File: src/rtl/multicycle_ctrl_pkg.sv
// Shared types and encodings for the multi-cycle control sequencer.
// Used by multicycle_ctrl and instr_decoder.
package ctrl_pkg;

  typedef enum logic [2:0] {
    ADD = 3'b000,
    SUB = 3'b001,
    AND = 3'b010,
    OR  = 3'b011,
    SLT = 3'b101
  } alu_op_t;

  typedef enum logic [2:0] {
    FETCH,
    DECODE,
    EXECUTE,
    BRANCH,
    WRITEBACK,
    ILLEGAL
  } ctrl_state_t;

  localparam logic [6:0] OP_R = 7'b0110011;
  localparam logic [6:0] OP_I = 7'b0010011;
  localparam logic [6:0] OP_B = 7'b1100011;

  localparam logic [2:0] F3_BEQ    = 3'b000;
  localparam logic [2:0] F3_BNE    = 3'b001;
  localparam logic [2:0] F3_ADDSUB = 3'b000;
  localparam logic [2:0] F3_SLT    = 3'b010;
  localparam logic [2:0] F3_OR     = 3'b110;
  localparam logic [2:0] F3_AND    = 3'b111;

  localparam logic [6:0] F7_BASE = 7'b0000000;
  localparam logic [6:0] F7_SUB  = 7'b0100000;

  localparam logic [1:0] IMM_I = 2'b00;
  localparam logic [1:0] IMM_B = 2'b10;

endpackage

File: src/rtl/multicycle_ctrl_decoder.sv
// Combinational instruction classifier for the multi-cycle controller.
// Maps the latched IR to an ALU op plus class and legality flags.
module instr_decoder
  import ctrl_pkg::*;
(
  input  logic [31:0] ir,
  output alu_op_t     alu_op,
  output logic        is_r,
  output logic        is_i,
  output logic        is_branch,
  output logic        is_bne,
  output logic        is_illegal
);

  logic [6:0] opcode;
  logic [2:0] funct3;
  logic [6:0] funct7;
  logic       funct_ok;
  logic       unused_fields;

  assign opcode = ir[6:0];
  assign funct3 = ir[14:12];
  assign funct7 = ir[31:25];

  // Register specifiers and immediates are consumed by the datapath, not here.
  assign unused_fields = ^{ir[24:15], ir[11:7]};

  always_comb begin
    alu_op     = ADD;
    funct_ok   = 1'b0;
    is_r       = (opcode == OP_R);
    is_i       = (opcode == OP_I);
    is_branch  = (opcode == OP_B) && ((funct3 == F3_BEQ) || (funct3 == F3_BNE));
    is_bne     = is_branch && (funct3 == F3_BNE);
    is_illegal = 1'b1;

    if (is_r) begin
      case (funct3)
        F3_ADDSUB: begin
          if (funct7 == F7_BASE) begin
            alu_op   = ADD;
            funct_ok = 1'b1;
          end else if (funct7 == F7_SUB) begin
            alu_op   = SUB;
            funct_ok = 1'b1;
          end
        end
        F3_AND: begin
          alu_op   = AND;
          funct_ok = (funct7 == F7_BASE);
        end
        F3_OR: begin
          alu_op   = OR;
          funct_ok = (funct7 == F7_BASE);
        end
        F3_SLT: begin
          alu_op   = SLT;
          funct_ok = (funct7 == F7_BASE);
        end
        default: funct_ok = 1'b0;
      endcase
    end else if (is_i) begin
      funct_ok = 1'b1;
      case (funct3)
        F3_ADDSUB: alu_op = ADD;
        F3_AND:    alu_op = AND;
        F3_OR:     alu_op = OR;
        F3_SLT:    alu_op = SLT;
        default:   funct_ok = 1'b0;
      endcase
    end

    is_illegal = !(((is_r || is_i) && funct_ok) || is_branch);
  end

endmodule

File: src/rtl/multicycle_ctrl.sv
// Multi-cycle control sequencer for the Lab-4 RISC-V ALU datapath.
// Define MULTICYCLE_CTRL_RETIRE_CNT_EN to add the retire_cnt output.
module multicycle_ctrl
  import ctrl_pkg::*;
#(
  parameter int INSTR_WIDTH = 32,
  parameter int CNT_WIDTH   = 32
) (
  input  logic                   clk,
  input  logic                   rst,
  input  logic [INSTR_WIDTH-1:0] instr,
  input  logic                   instr_valid,
  output logic                   instr_ready,
  input  logic                   EQ,
  output logic [2:0]             ALUctrl,
  output logic                   ALUsrc,
  output logic [1:0]             ImmSrc,
  output logic                   RegWrite,
  output logic                   PCsrc,
  output logic                   PCen,
  output logic                   illegal
`ifdef MULTICYCLE_CTRL_RETIRE_CNT_EN
  ,
  output logic [CNT_WIDTH-1:0]   retire_cnt
`endif
);

  if (INSTR_WIDTH != 32 || CNT_WIDTH < 1) begin : g_bad_param
    $error("multicycle_ctrl: INSTR_WIDTH must be 32 and CNT_WIDTH at least 1");
  end

  ctrl_state_t            state_q, state_d;
  logic [INSTR_WIDTH-1:0] ir_q, ir_d;
  logic                   illegal_q, illegal_d;

  alu_op_t dec_alu_op;
  logic    dec_is_r, dec_is_i, dec_is_branch, dec_is_bne, dec_is_illegal;

  instr_decoder u_decoder (
    .ir         (ir_q),
    .alu_op     (dec_alu_op),
    .is_r       (dec_is_r),
    .is_i       (dec_is_i),
    .is_branch  (dec_is_branch),
    .is_bne     (dec_is_bne),
    .is_illegal (dec_is_illegal)
  );

  always_comb begin
    state_d   = state_q;
    ir_d      = ir_q;
    illegal_d = illegal_q;
    case (state_q)
      FETCH: begin
        if (instr_valid) begin
          ir_d    = instr;
          state_d = DECODE;
        end
      end
      DECODE: begin
        if (dec_is_illegal) begin
          state_d   = ILLEGAL;
          illegal_d = 1'b1;
        end else if (dec_is_branch) begin
          state_d = BRANCH;
        end else if (dec_is_r || dec_is_i) begin
          state_d = EXECUTE;
        end else begin
          state_d   = ILLEGAL;
          illegal_d = 1'b1;
        end
      end
      EXECUTE:   state_d = WRITEBACK;
      WRITEBACK: state_d = FETCH;
      BRANCH:    state_d = FETCH;
      ILLEGAL:   state_d = ILLEGAL;
      default:   state_d = FETCH;
    endcase
  end

  always_ff @(posedge clk) begin
    if (rst) begin
      state_q   <= FETCH;
      ir_q      <= '0;
      illegal_q <= 1'b0;
    end else begin
      state_q   <= state_d;
      ir_q      <= ir_d;
      illegal_q <= illegal_d;
    end
  end

  // Moore outputs; rst forces everything low so a reset edge never commits a write.
  always_comb begin
    instr_ready = 1'b0;
    ALUctrl     = ADD;
    ALUsrc      = 1'b0;
    ImmSrc      = IMM_I;
    RegWrite    = 1'b0;
    PCsrc       = 1'b0;
    PCen        = 1'b0;
    illegal     = 1'b0;
    if (!rst) begin
      illegal = illegal_q;
      case (state_q)
        FETCH: instr_ready = 1'b1;
        EXECUTE: begin
          ALUctrl = dec_alu_op;
          ALUsrc  = dec_is_i;
        end
        WRITEBACK: begin
          ALUctrl  = dec_alu_op;
          ALUsrc   = dec_is_i;
          RegWrite = 1'b1;
          PCen     = 1'b1;
        end
        BRANCH: begin
          ALUctrl = SUB;
          ImmSrc  = IMM_B;
          PCen    = 1'b1;
          PCsrc   = dec_is_bne ? ~EQ : EQ;
        end
        ILLEGAL: illegal = 1'b1;
        default: instr_ready = 1'b0;
      endcase
    end
  end

`ifdef MULTICYCLE_CTRL_RETIRE_CNT_EN
  logic [CNT_WIDTH-1:0] retire_cnt_q;

  always_ff @(posedge clk) begin
    if (rst) begin
      retire_cnt_q <= '0;
    end else if (PCen) begin
      retire_cnt_q <= retire_cnt_q + CNT_WIDTH'(1);
    end
  end

  assign retire_cnt = retire_cnt_q;
`endif

endmodule

File: config.mk
export PLATFORM = ihp-sg13g2
export DESIGN_NAME = multicycle_ctrl
export DESIGN_NICKNAME = d
export VERILOG_FILES = /design/src/rtl/multicycle_ctrl_pkg.sv /design/src/rtl/multicycle_ctrl_decoder.sv /design/src/rtl/multicycle_ctrl.sv
export SDC_FILE = /design/constraint.sdc
export NUM_CORES = 1
export LEC_CHECK = 0
export BUFFER_PORTS_ARGS = -buffer_cell sg13g2_buf_2
export CELL_PAD_IN_SITES_DETAIL_PLACEMENT = 1
export CELL_PAD_IN_SITES_GLOBAL_PLACEMENT = 2
export CORE_MARGIN = 20
export CORE_UTILIZATION = 32
export DETAILED_ROUTE_END_ITERATION = 12
export PLACE_DENSITY_LB_ADDON = 0.1
export SKIP_LAST_GASP = 1
export SLEW_MARGIN = 20
export SYNTH_ARGS = -nofsm -noshare
export SYNTH_HDL_FRONTEND = slang
export SYNTH_SLANG_ARGS = --single-unit
export TNS_END_PERCENT = 50
File: constraint.sdc
create_clock -name clk -period 2.1 [get_ports clk]
set_input_delay 0.21 -clock clk [delete_from_list [all_inputs] [get_ports clk]]
set_output_delay 0.21 -clock clk [all_outputs]
set_load 0.005 [all_outputs]
==> impl_metrics.py, run 1 <==
metrics = {
    "logic_synthesis": {
        "synthCells": 143,
        "synth_area_leaders": "dfrbpq_1, nand2_1, a21oi_1",
        "ys_warn_count": 1,
        "synthesis.area_sq_um": 2101,
        "synth_cell_types": 28,
        "ys_seq_area_share_pct": 48.97,
        "synth_area_per_cell_sq_um": 14.69,
        "yosys.area.top_type_share_pct": 48.97,
        "yosysTopAreaCell": "dfrbpq_1",
        "ys_ff_latch": 21,
    },
    "finish": {
        "drive_gt1_share_pct": 18.91,
        "fillers": 462,
        "multi_input_area_sq_um": 959.8,
        "final_util_pct": 42.44,
        "fin_nets": 236,
        "area_growth_pct": 23.14,
        "final_cell_area_sq_um": 2587,
        "fin_cells": 201,
        "diodes": 0,
        "register_area_sq_um": 1029,
    },
    "global_routing": {
        "grt_max_degree": 9,
        "grt_pass1_wl_microns": 7164,
        "grt_busiest_layer": "Metal2",
        "use_metal2_pct": 10.91,
        "metal3_usage_pct": 7.531,
        "antenna_found_initial": 0,
        "grt_pass1_vias": 1172,
        "grt_use_total_pct": 4.511,
        "use_metal4_pct": 0,
        "overflow": 0,
    },
    "routing": {
        "ant_nets": 0,
        "routed_wl_microns": 4396,
        "drtIter0Drc": 14,
        "drt-wirelength-per-cell_microns": 21.87,
        "first_pass_iters": 2,
        "vias": 1017,
        "vias_per_cell": 5.060,
        "remaining_drc_errors": 0,
    },
    "critical_path": {
        "worstPathArrival_ns": 1.12,
        "slowest_delay_ns": 0.22,
        "end_kind": "output port",
        "critPathKind": "register to output port",
        "start_kind": "register",
        "path_max_fanout": 4,
        "crit_chain": "nor2b_2 -> and4_1 -> and2_1 -> nand2b_1 -> o21ai_1 -> buf_2",
        "worst_path_max_delay_cell": "and4_1",
        "required_ns": 1.89,
    },
    "timing": {
        "fanout_violations": 0,
        "rsz0062_at_grt": "no",
        "fin_hold_ws_ns": 0.1607,
        "max-slew-margin-rel_pct": 91.82,
        "finalSetupViolCount": 0,
        "drv_slew": 0,
        "tns_ns": 0,
        "fmax_mhz": 751.3,
        "fin_crit_ns": 1.331,
        "period_share_pct": 63.38,
        "worst_pin_slew_ns": 0.2051,
        "hold_viol_final": 0,
        "clock-skew-final_ns": 0.001027,
    },
    "cts": {
        "clkTransAtPathRegs_ns": 0.04,
        "cts_buffers": 5,
        "cts_hold_buf": 0,
        "clockBufferDepth": 2,
        "cts_sinks": 21,
        "cts_root_buffer": "buf_4",
        "cts_tree": "done",
        "worstSkewPairLatency_ns": 0.19,
        "postCtsSetupBuffers": 0,
        "postCtsResizedCells": 0,
        "htreeDepth": 2,
    },
    "run_status": {
        "status": "finished clean",
    },
    "hold_path": {
        "min_path_type": "input pin to register",
    },
    "floorplan": {
        "fp.dieH_microns": 121.0,
        "dieArea_sq_um": 14650,
        "core-area_sq_um": 6096,
        "n_tap_cell": 0,
        "start_util_pct": 34.46,
        "die_w_microns": 121.0,
        "ios": 47,
        "row_count": 20,
    },
    "placement": {
        "dp.final_hpwl_microns": 3672,
        "dpl.cell_count": 193,
        "io_buffers": 30,
        "placed_cell_area_sq_um": 2498,
        "routabilityCongestion": 0.5044,
    },
    "power": {
        "peakVddDrop_mv": 2.194,
        "leakage_nw": 208.1,
        "p_per_area_nw_per_um2": 328.4,
    },
    "job": {
        "drv_cap": 0,
    },
}
==> sequential cells by signal, summed over array words and instances, names as in the netlist <==
name,count
ir_q,17
state_q,3
illegal_q,1
==> worst max-delay path, delay by kind of cell, from the launching register on <==
family                 cells  cell delay (ns)
DFF                        1             0.20
AOI/OAI and AO/OA          1             0.09
buffers and inverters      1             0.10
and+or+nand+nor            4             0.55
==> cells in the final DEF, fill, tap and decap left out, drive strengths merged, types with 3 or more instances in the layout <==
master   n
a21oi   20
and2     5
buf     42
dfrbpq  21
inv      8
nand2   36
nand2b   4
nand3    5
nor2    10
nor2b    6
nor3     5
o21ai    3
tiehi   21
==> routing by layer <==
metal	share of wire [%]	up-vias	wire [microns]
Metal1	-	583	-
Metal3	46	0	2039
Metal2	54	434	2357
Metal4	0	0	0
Metal5	0	-	0
==> power by group <==
group / switching, W / internal, W / total [W]
clock network: 0.0000924 / 0.0000920 / 0.000185
registers: 0.0000127 / 0.000570 / 0.000582
logic: 0.0000473 / 0.0000352 / 0.0000825
total: 0.000152 / 0.000697 / 0.000850
==> cells in the mapped netlist <==
| cell | number |
|---|---|
| nand2_1 | 35 |
| dfrbpq_1 | 21 |
| a21oi_1 | 20 |
| nor2_1 | 10 |
| and2_1 | 5 |
| inv_1 | 5 |
| nand3_1 | 5 |
| nor2b_1 | 5 |
| buf_1 | 4 |
| nand2b_1 | 4 |
| nor3_1 | 4 |
| o21ai_1 | 3 |
| a21o_1 | 2 |
| a22oi_1 | 2 |
| and3_1 | 2 |
| buf_2 | 2 |
| nand4_1 | 2 |
| xnor2_1 | 2 |
| and4_1 | 1 |
| buf_8 | 1 |
| nand2_2 | 1 |
| nor2b_2 | 1 |
| nor3_2 | 1 |
| nor4_1 | 1 |
| or3_1 | 1 |
| or4_1 | 1 |
| tiehi | 1 |
| tielo | 1 |
==> area by class of cell <==
type	count	area share (%)
Multi-Input combinational cell	108	37.10
Clock inverter	3	0.6311
Sequential cell	21	39.76
Timing Repair Buffer	37	12.48
Clock buffer	5	2.805
Tie cell	22	6.171
Inverter	5	1.052
==> stage by stage <==
stage / power [W] / worst slack, ns
2_1_floorplan: 0.0006420 / 1.153
3_3_place_gp: 0.0006692 / 0.8340
3_5_place_dp: 0.0006732 / 0.7977
4_1_cts: 0.0008590 / 0.7339
5_1_grt: 0.0008904 / 0.6582
6_report: 0.0008497 / 0.7689
==> cells by family after synthesis <==
kind of cell           synth area share (%)
AND/OR/NAND/NOR                       32.13
AO/OA/AOI/OAI                         12.17
flip-flops                            48.97
buffers and inverters                 4.663
XOR/XNOR                              1.382
other                                0.6909
==> path summary, 6_finish.rpt <==
| path | from | endpoint | slack (ns) | cells after the start |
|---|---|---|---|---|
| setup / recovery | ir_q[4] | ALUctrl[0] | 0.77 | 6 |
| hold / removal | rst | ir_q[5] | 0.16 | 2 |
| setup reg to reg | state_q[1] | ir_q[26] | 0.86 | 6 |
| hold reg to reg | ir_q[29] | ir_q[29] | 0.30 | 2 |
(Power assumes the default switching activity.)
==> inputs of run 2 (changes only) <==
--- a/config.mk
+++ b/config.mk
@@ -5,11 +5,12 @@
 export SDC_FILE = /design/constraint.sdc
 export NUM_CORES = 1
 export LEC_CHECK = 0
+export ABC_AREA = 1
 export BUFFER_PORTS_ARGS = -buffer_cell sg13g2_buf_2
 export CELL_PAD_IN_SITES_DETAIL_PLACEMENT = 1
 export CELL_PAD_IN_SITES_GLOBAL_PLACEMENT = 2
 export CORE_MARGIN = 20
-export CORE_UTILIZATION = 32
+export CORE_UTILIZATION = 29
 export DETAILED_ROUTE_END_ITERATION = 12
 export PLACE_DENSITY_LB_ADDON = 0.1
 export SKIP_LAST_GASP = 1
==> constraint.sdc (replaced) <==
create_clock -name clk -period 1.3 [get_ports clk]
set_input_delay 0.13 -clock clk [delete_from_list [all_inputs] [get_ports clk]]
set_output_delay 0.13 -clock clk [all_outputs]
set_load 0.005 [all_outputs]
==> impl_metrics.py, run 2 <==
metrics = {
    "run_status": {
        "status": "finished clean",
    },
    "timing": {
        "fin_crit_ns": 1.195,
        "worst_pin_slew_ns": 0.1990,
        "clock-skew-final_ns": 0.002224,
        "period_share_pct": 91.90,
        "fmax_mhz": 837.1,
        "hold_viol_final": 0,
        "finalSetupViolCount": 0,
        "fanout_violations": 0,
        "rsz0062_at_grt": "yes",
        "max-slew-margin-rel_pct": 92.06,
        "drv_slew": 0,
        "fin_hold_ws_ns": 0.1111,
    },
    "placement": {
        "routabilityCongestion": 0.5046,
        "io_buffers": 30,
        "dp.final_hpwl_microns": 3369,
    },
    "cts": {
        "cts_root_buffer": "buf_4",
        "clockBufferDepth": 2,
        "cts_tree": "done",
        "clkTransAtPathRegs_ns": 0.04,
        "worstSkewPairLatency_ns": 0.19,
        "cts_hold_buf": 0,
        "htreeDepth": 2,
        "cts_buffers": 5,
        "cts_sinks": 21,
    },
    "routing": {
        "remaining_drc_errors": 0,
        "vias": 1056,
        "routed_wl_microns": 4116,
        "drt-wirelength-per-cell_microns": 19.42,
        "vias_per_cell": 4.981,
        "drtIter0Drc": 22,
        "first_pass_iters": 4,
        "ant_nets": 0,
    },
    "job": {
        "drv_cap": 0,
    },
    "critical_path": {
        "worst_path_max_delay_cell": "dfrbpq_1",
        "rrSetupSlack_ns": 0.31,
        "startpoint": "state_q[0]",
        "start_kind": "register",
        "end_kind": "output port",
        "worstPathArrival_ns": 1.06,
        "path_max_fanout": 4,
        "required_ns": 1.17,
        "critPathKind": "register to output port",
        "r2r-start": "state_q[1]",
        "crit_chain": "inv_1 -> nand3_1 -> o21ai_1 -> buf_1 -> nand2_1 -> o21ai_1 -> buf_2",
        "slowest_delay_ns": 0.19,
        "crit_path_frequent_cell": "o21ai_1",
    },
    "floorplan": {
        "ios": 47,
        "start_util_pct": 30.79,
        "die_w_microns": 123.9,
        "fp.dieH_microns": 123.9,
        "dieArea_sq_um": 15350,
        "row_count": 21,
        "core-area_sq_um": 6630,
        "n_tap_cell": 0,
    },
    "logic_synthesis": {
        "ys_ff_latch": 21,
        "yosysMostFrequentCell": "inv_1",
        "synth_common_cells": "inv_1, a21oi_1, dfrbpq_1, o21ai_1, nor2_1",
        "synthCells": 147,
        "ys_seq_area_share_pct": 50.40,
        "synthFlopType": "dfrbpq_1",
        "synth_area_per_cell_sq_um": 13.89,
        "yosys.area.top_type_share_pct": 50.40,
        "ys_warn_count": 1,
        "synth_area_leaders": "dfrbpq_1, a21oi_1, o21ai_1",
        "synth_cell_types": 22,
        "yosysTopAreaCell": "dfrbpq_1",
        "synthesis.area_sq_um": 2041,
    },
    "power": {
        "switchingPower_w": 0.0003023,
        "p_per_area_nw_per_um2": 576.9,
        "combPwrFrac_pct": 13.6,
        "leakage_nw": 235.6,
        "p_int_w": 0.001201,
        "peakVddDrop_mv": 3.018,
        "clkPwrFrac_pct": 19.9,
        "finalPower_w": 0.001503,
        "switching_share_pct": 20.11,
        "seqPwrFrac_pct": 66.5,
    },
    "finish": {
        "drive_gt1_share_pct": 21.70,
        "fin_nets": 247,
        "reg_top3": "ir_q: 17 flops, state_q: 3 flops, illegal_q: 1 flops",
        "area_growth_pct": 27.64,
        "largest_register_ffs": 17,
        "regMostFlops": "ir_q",
        "diodes": 0,
        "final_common_cell": "buf_2",
        "layout_common_cells": "buf_2, inv_1, a21oi_1, o21ai_1, tiehi",
    },
    "global_routing": {
        "grt_pass1_vias": 1154,
        "antenna_found_initial": 0,
        "grt_pass1_wl_microns": 6739,
        "overflow": 0,
        "grt_use_total_pct": 3.941,
        "grt_max_degree": 9,
    },
    "hold_path": {
        "min_path_type": "input pin to register",
        "worstHoldStart": "rst",
    },
}
[run 2: cell types whose count changed after synthesis, sizes merged, moves of 3 or more]
| cell | before | now |
|---|---|---|
| o21ai | 3 | 21 |
| nor2 | 10 | 16 |
| inv | 5 | 28 |
| nand2b | 4 | 1 |
| nor2b | 6 | 3 |
| and2 | 5 | 1 |
| nand2 | 36 | 15 |
[run 2: worst paths after layout]
path,to,depth (start not counted)
worst max-delay path,ALUctrl[0],7
worst min-delay path,state_q[2],2
worst max register to register,ir_q[25],7
worst min register to register,ir_q[29],2
[run 2: final cells by class]
| class | instances | area, sq um |
|---|---|---|
| inverter | 28 | 157.9 |
| tie | 22 | 159.7 |
| sequential | 21 | 1034 |
| fill | 525 | 4024 |
| clock inverter | 3 | 16.33 |
| timing repair buffer | 42 | 359.3 |
| clock buffer | 5 | 72.58 |
| multi-input combinational | 91 | 805.6 |
[run 2: through the flow]
step                setup slack [ns]  instance area, sq um  utilization, %  TNS (ns)  std cells
detailed placement            0.2418                  2464           37.16         0        200
CTS                          0.02185                  2553           38.51         0        208
finish                        0.1054                  2605           39.30         0        212
floorplan                     0.4898                  2186               -         0        167
global route                -0.04115                  2605           39.30  -0.04115        212
global placement              0.2500                  2464           37.16         0        200
[run 2: layer usage]
layer	up-vias	GRT usage (%)	routed length, microns
Metal5	-	0	0
Metal4	0	0	35
Metal3	7	6.557	1890
Metal2	452	9.574	2190
Metal1	597	-	-
[run 2: cells by family (layout without fill, tap and decap cells)]
kind of cell	Yosys count	in the layout	synth area share, %
AO/OA/AOI/OAI	43	43	19.11
XOR/XNOR	1	1	0.7111
buffers and inverters	33	78	10.13
flip-flops	21	21	50.40
other	2	22	0.7111
AND/OR/NAND/NOR	47	47	18.93
[run 2: what timing repair did]
action | in CTS | in global routing
endpoints found under the setup margin | 0 | 3
resized for setup | 0 | 7
setup buffers | 0 | 4
[run 2: worst max-delay path, delay by kind of cell (launching register included)]
family	cells	cell delay, ns
AND/OR/NAND/NOR	2	0.18
flip-flops	1	0.19
buffers and inverters	3	0.26
AO/OA/AOI/OAI	2	0.24
[run 2: power groups by stage]
stage          registers (W)  logic [W]  clock network (W)
6_report            0.000999   0.000205           0.000299
5_1_grt              0.00100   0.000240           0.000344
4_1_cts             0.000995   0.000205           0.000318
3_5_place_dp         0.00101   0.000204                  0
3_3_place_gp         0.00100   0.000198                  0
2_1_floorplan       0.000997   0.000142                  0
==> inputs of run 3 (changes only) <==
--- a/config.mk
+++ b/config.mk
@@ -10,7 +10,8 @@
 export CELL_PAD_IN_SITES_DETAIL_PLACEMENT = 1
 export CELL_PAD_IN_SITES_GLOBAL_PLACEMENT = 2
 export CORE_MARGIN = 20
-export CORE_UTILIZATION = 29
+export CORE_UTILIZATION = 32
+export CTS_BUF_LIST = sg13g2_buf_8
 export DETAILED_ROUTE_END_ITERATION = 12
 export PLACE_DENSITY_LB_ADDON = 0.1
 export SKIP_LAST_GASP = 1
==> constraint.sdc (replaced) <==
create_clock -name clk -period 1.44 [get_ports clk]
set_input_delay 0.144 -clock clk [delete_from_list [all_inputs] [get_ports clk]]
set_output_delay 0.144 -clock clk [all_outputs]
set_load 0.005 [all_outputs]
==> impl_metrics.py, run 3 (synthesized netlist as in run 2, its figures left out) <==
metrics = {
    "run_status": {
        "status": "finished clean",
    },
    "global_routing": {
        "grt_max_degree": 9,
        "grt_pass1_vias": 1108,
        "grt_pass1_wl_microns": 6746,
        "antenna_found_initial": 0,
        "overflow": 0,
        "grt_use_total_pct": 4.310,
    },
    "finish": {
        "fin_cells": 208,
        "area_growth_pct": 27.38,
        "largest_register_ffs": 17,
        "regMostFlops": "ir_q",
        "drive_gt1_share_pct": 19.23,
        "final_common_cell": "buf_2",
        "diodes": 0,
        "fin_nets": 243,
        "fillers": 473,
        "reg_top3": "ir_q: 17 flops, state_q: 3 flops, illegal_q: 1 flops",
        "layout_common_cells": "buf_2, inv_1, a21oi_1",
    },
    "routing": {
        "maxUsedRoutingLayer": "Metal4",
        "routed-wl-metal3_microns": 1773,
        "ant_nets": 0,
        "drt-wirelength-per-cell_microns": 20.08,
        "vias_per_cell": 4.894,
        "wl_metal2_microns": 2355,
        "wl_metal4_microns": 48,
        "routed_wl_microns": 4177,
        "vias": 1018,
        "drtIter0Drc": 30,
        "first_pass_iters": 4,
        "remaining_drc_errors": 0,
    },
    "placement": {
        "dp.final_hpwl_microns": 3499,
        "routabilityCongestion": 0.4967,
        "dpl.cell_count": 200,
        "io_buffers": 30,
    },
    "cts": {
        "cts_root_buffer": "buf_8",
        "postCtsSetupBuffers": 0,
        "clkTransAtPathRegs_ns": 0.03,
        "cts_tree": "done",
        "cts_sinks": 21,
        "postCtsResizedCells": 0,
        "cts_buffers": 5,
        "clockBufferDepth": 2,
        "htreeDepth": 2,
        "cts_hold_buf": 0,
        "worstSkewPairLatency_ns": 0.14,
    },
    "power": {
        "seqPwrFrac_pct": 60.0,
        "clkPwrFrac_pct": 27.7,
        "switching_share_pct": 19.33,
        "peakVddDrop_mv": 5.247,
        "p_int_w": 0.001212,
        "switchingPower_w": 0.0002905,
        "leakage_nw": 201.3,
        "combPwrFrac_pct": 12.2,
        "p_per_area_nw_per_um2": 577.8,
    },
    "timing": {
        "worst_pin_slew_ns": 0.1975,
        "fin_crit_ns": 1.188,
        "fmax_mhz": 841.7,
        "clock-skew-final_ns": 0.0005960,
        "hold_viol_final": 0,
        "tns_ns": 0,
        "finalSetupViolCount": 0,
        "max-slew-margin-rel_pct": 92.12,
        "fanout_violations": 0,
        "period_share_pct": 82.50,
        "rsz0062_at_grt": "no",
        "drv_slew": 0,
    },
    "floorplan": {
        "ios": 47,
        "start_util_pct": 33.89,
        "fp.dieH_microns": 119.9,
        "row_count": 20,
        "die_w_microns": 119.9,
        "dieArea_sq_um": 14370,
        "core-area_sq_um": 6024,
        "n_tap_cell": 0,
    },
    "critical_path": {
        "required_ns": 1.30,
        "critPathKind": "register to output port",
        "end_kind": "output port",
        "crit_path_frequent_cell": "nor2_1",
        "path_max_fanout": 6,
        "reg2reg_depth": 8,
        "start_kind": "register",
        "crit_family": "simple AND/OR/NAND/NOR gates",
        "path_depth": 6,
        "slowest_delay_ns": 0.22,
        "cp_num_buf_inv": 1,
        "worst_path_max_delay_cell": "dfrbpq_1",
        "crit_chain": "nor3_1 -> nand4_1 -> nor2_1 -> xnor2_1 -> nor2_1 -> buf_2",
        "worstPathArrival_ns": 1.04,
    },
    "hold_path": {
        "whs_path_depth": 2,
        "min_path_type": "input pin to register",
    },
    "job": {
        "drv_cap": 0,
    },
}
-- run 3: power groups by stage --
stage | Sequential, W | Combinational (W) | Clock [W]
after floorplan | 0.000900 | 0.000128 | 0
after global placement | 0.000907 | 0.000178 | 0
after detailed placement | 0.000909 | 0.000187 | 0
after CTS | 0.000903 | 0.000188 | 0.000432
after global routing | 0.000908 | 0.000218 | 0.000454
final | 0.000902 | 0.000183 | 0.000417
-- run 3: final cells by class --
| cell class | count | area, sq um | share of cell area (%) |
|---|---|---|---|
| flip-flops and latches | 21 | 1029 | 39.57 |
| multi-input cells | 91 | 791.1 | 30.43 |
| repair buffers | 38 | 332.0 | 12.77 |
| tie cells | 22 | 159.7 | 6.141 |
| inverters | 28 | 154.2 | 5.932 |
| clock buffers | 5 | 117.9 | 4.536 |
| clock inverters | 3 | 16.33 | 0.6281 |
-- run 3: path summary, 6_finish.rpt --
kind	from	to	slack [ns]
setup / recovery	ir_q[13]	PCsrc	0.25
hold / removal	rst	state_q[2]	0.17
setup reg to reg	state_q[1]	ir_q[25]	0.36
hold reg to reg	ir_q[0]	ir_q[0]	0.28
-- run 3: through the flow --
stage	util (%)	setup WS, ns	power [W]	cell area [sq um]	hold slack [ns]
finish	43.16	0.2520	0.001502	2600	0.1747
global placement	40.93	0.3838	0.001086	2466	0.2763
CTS	43.16	0.2124	0.001523	2600	0.1694
global route	43.16	0.1429	0.001580	2600	0.1777
floorplan	-	0.6158	0.001029	2186	0.1967
detailed placement	40.93	0.3351	0.001096	2466	0.2783
-- run 3: layer usage --
layer | track usage, % | vias to the layer above
Metal1 | - | 586
Metal2 | 11.20 | 421
Metal3 | 6.630 | 11
Metal4 | 0 | 0
Metal5 | 0 | -
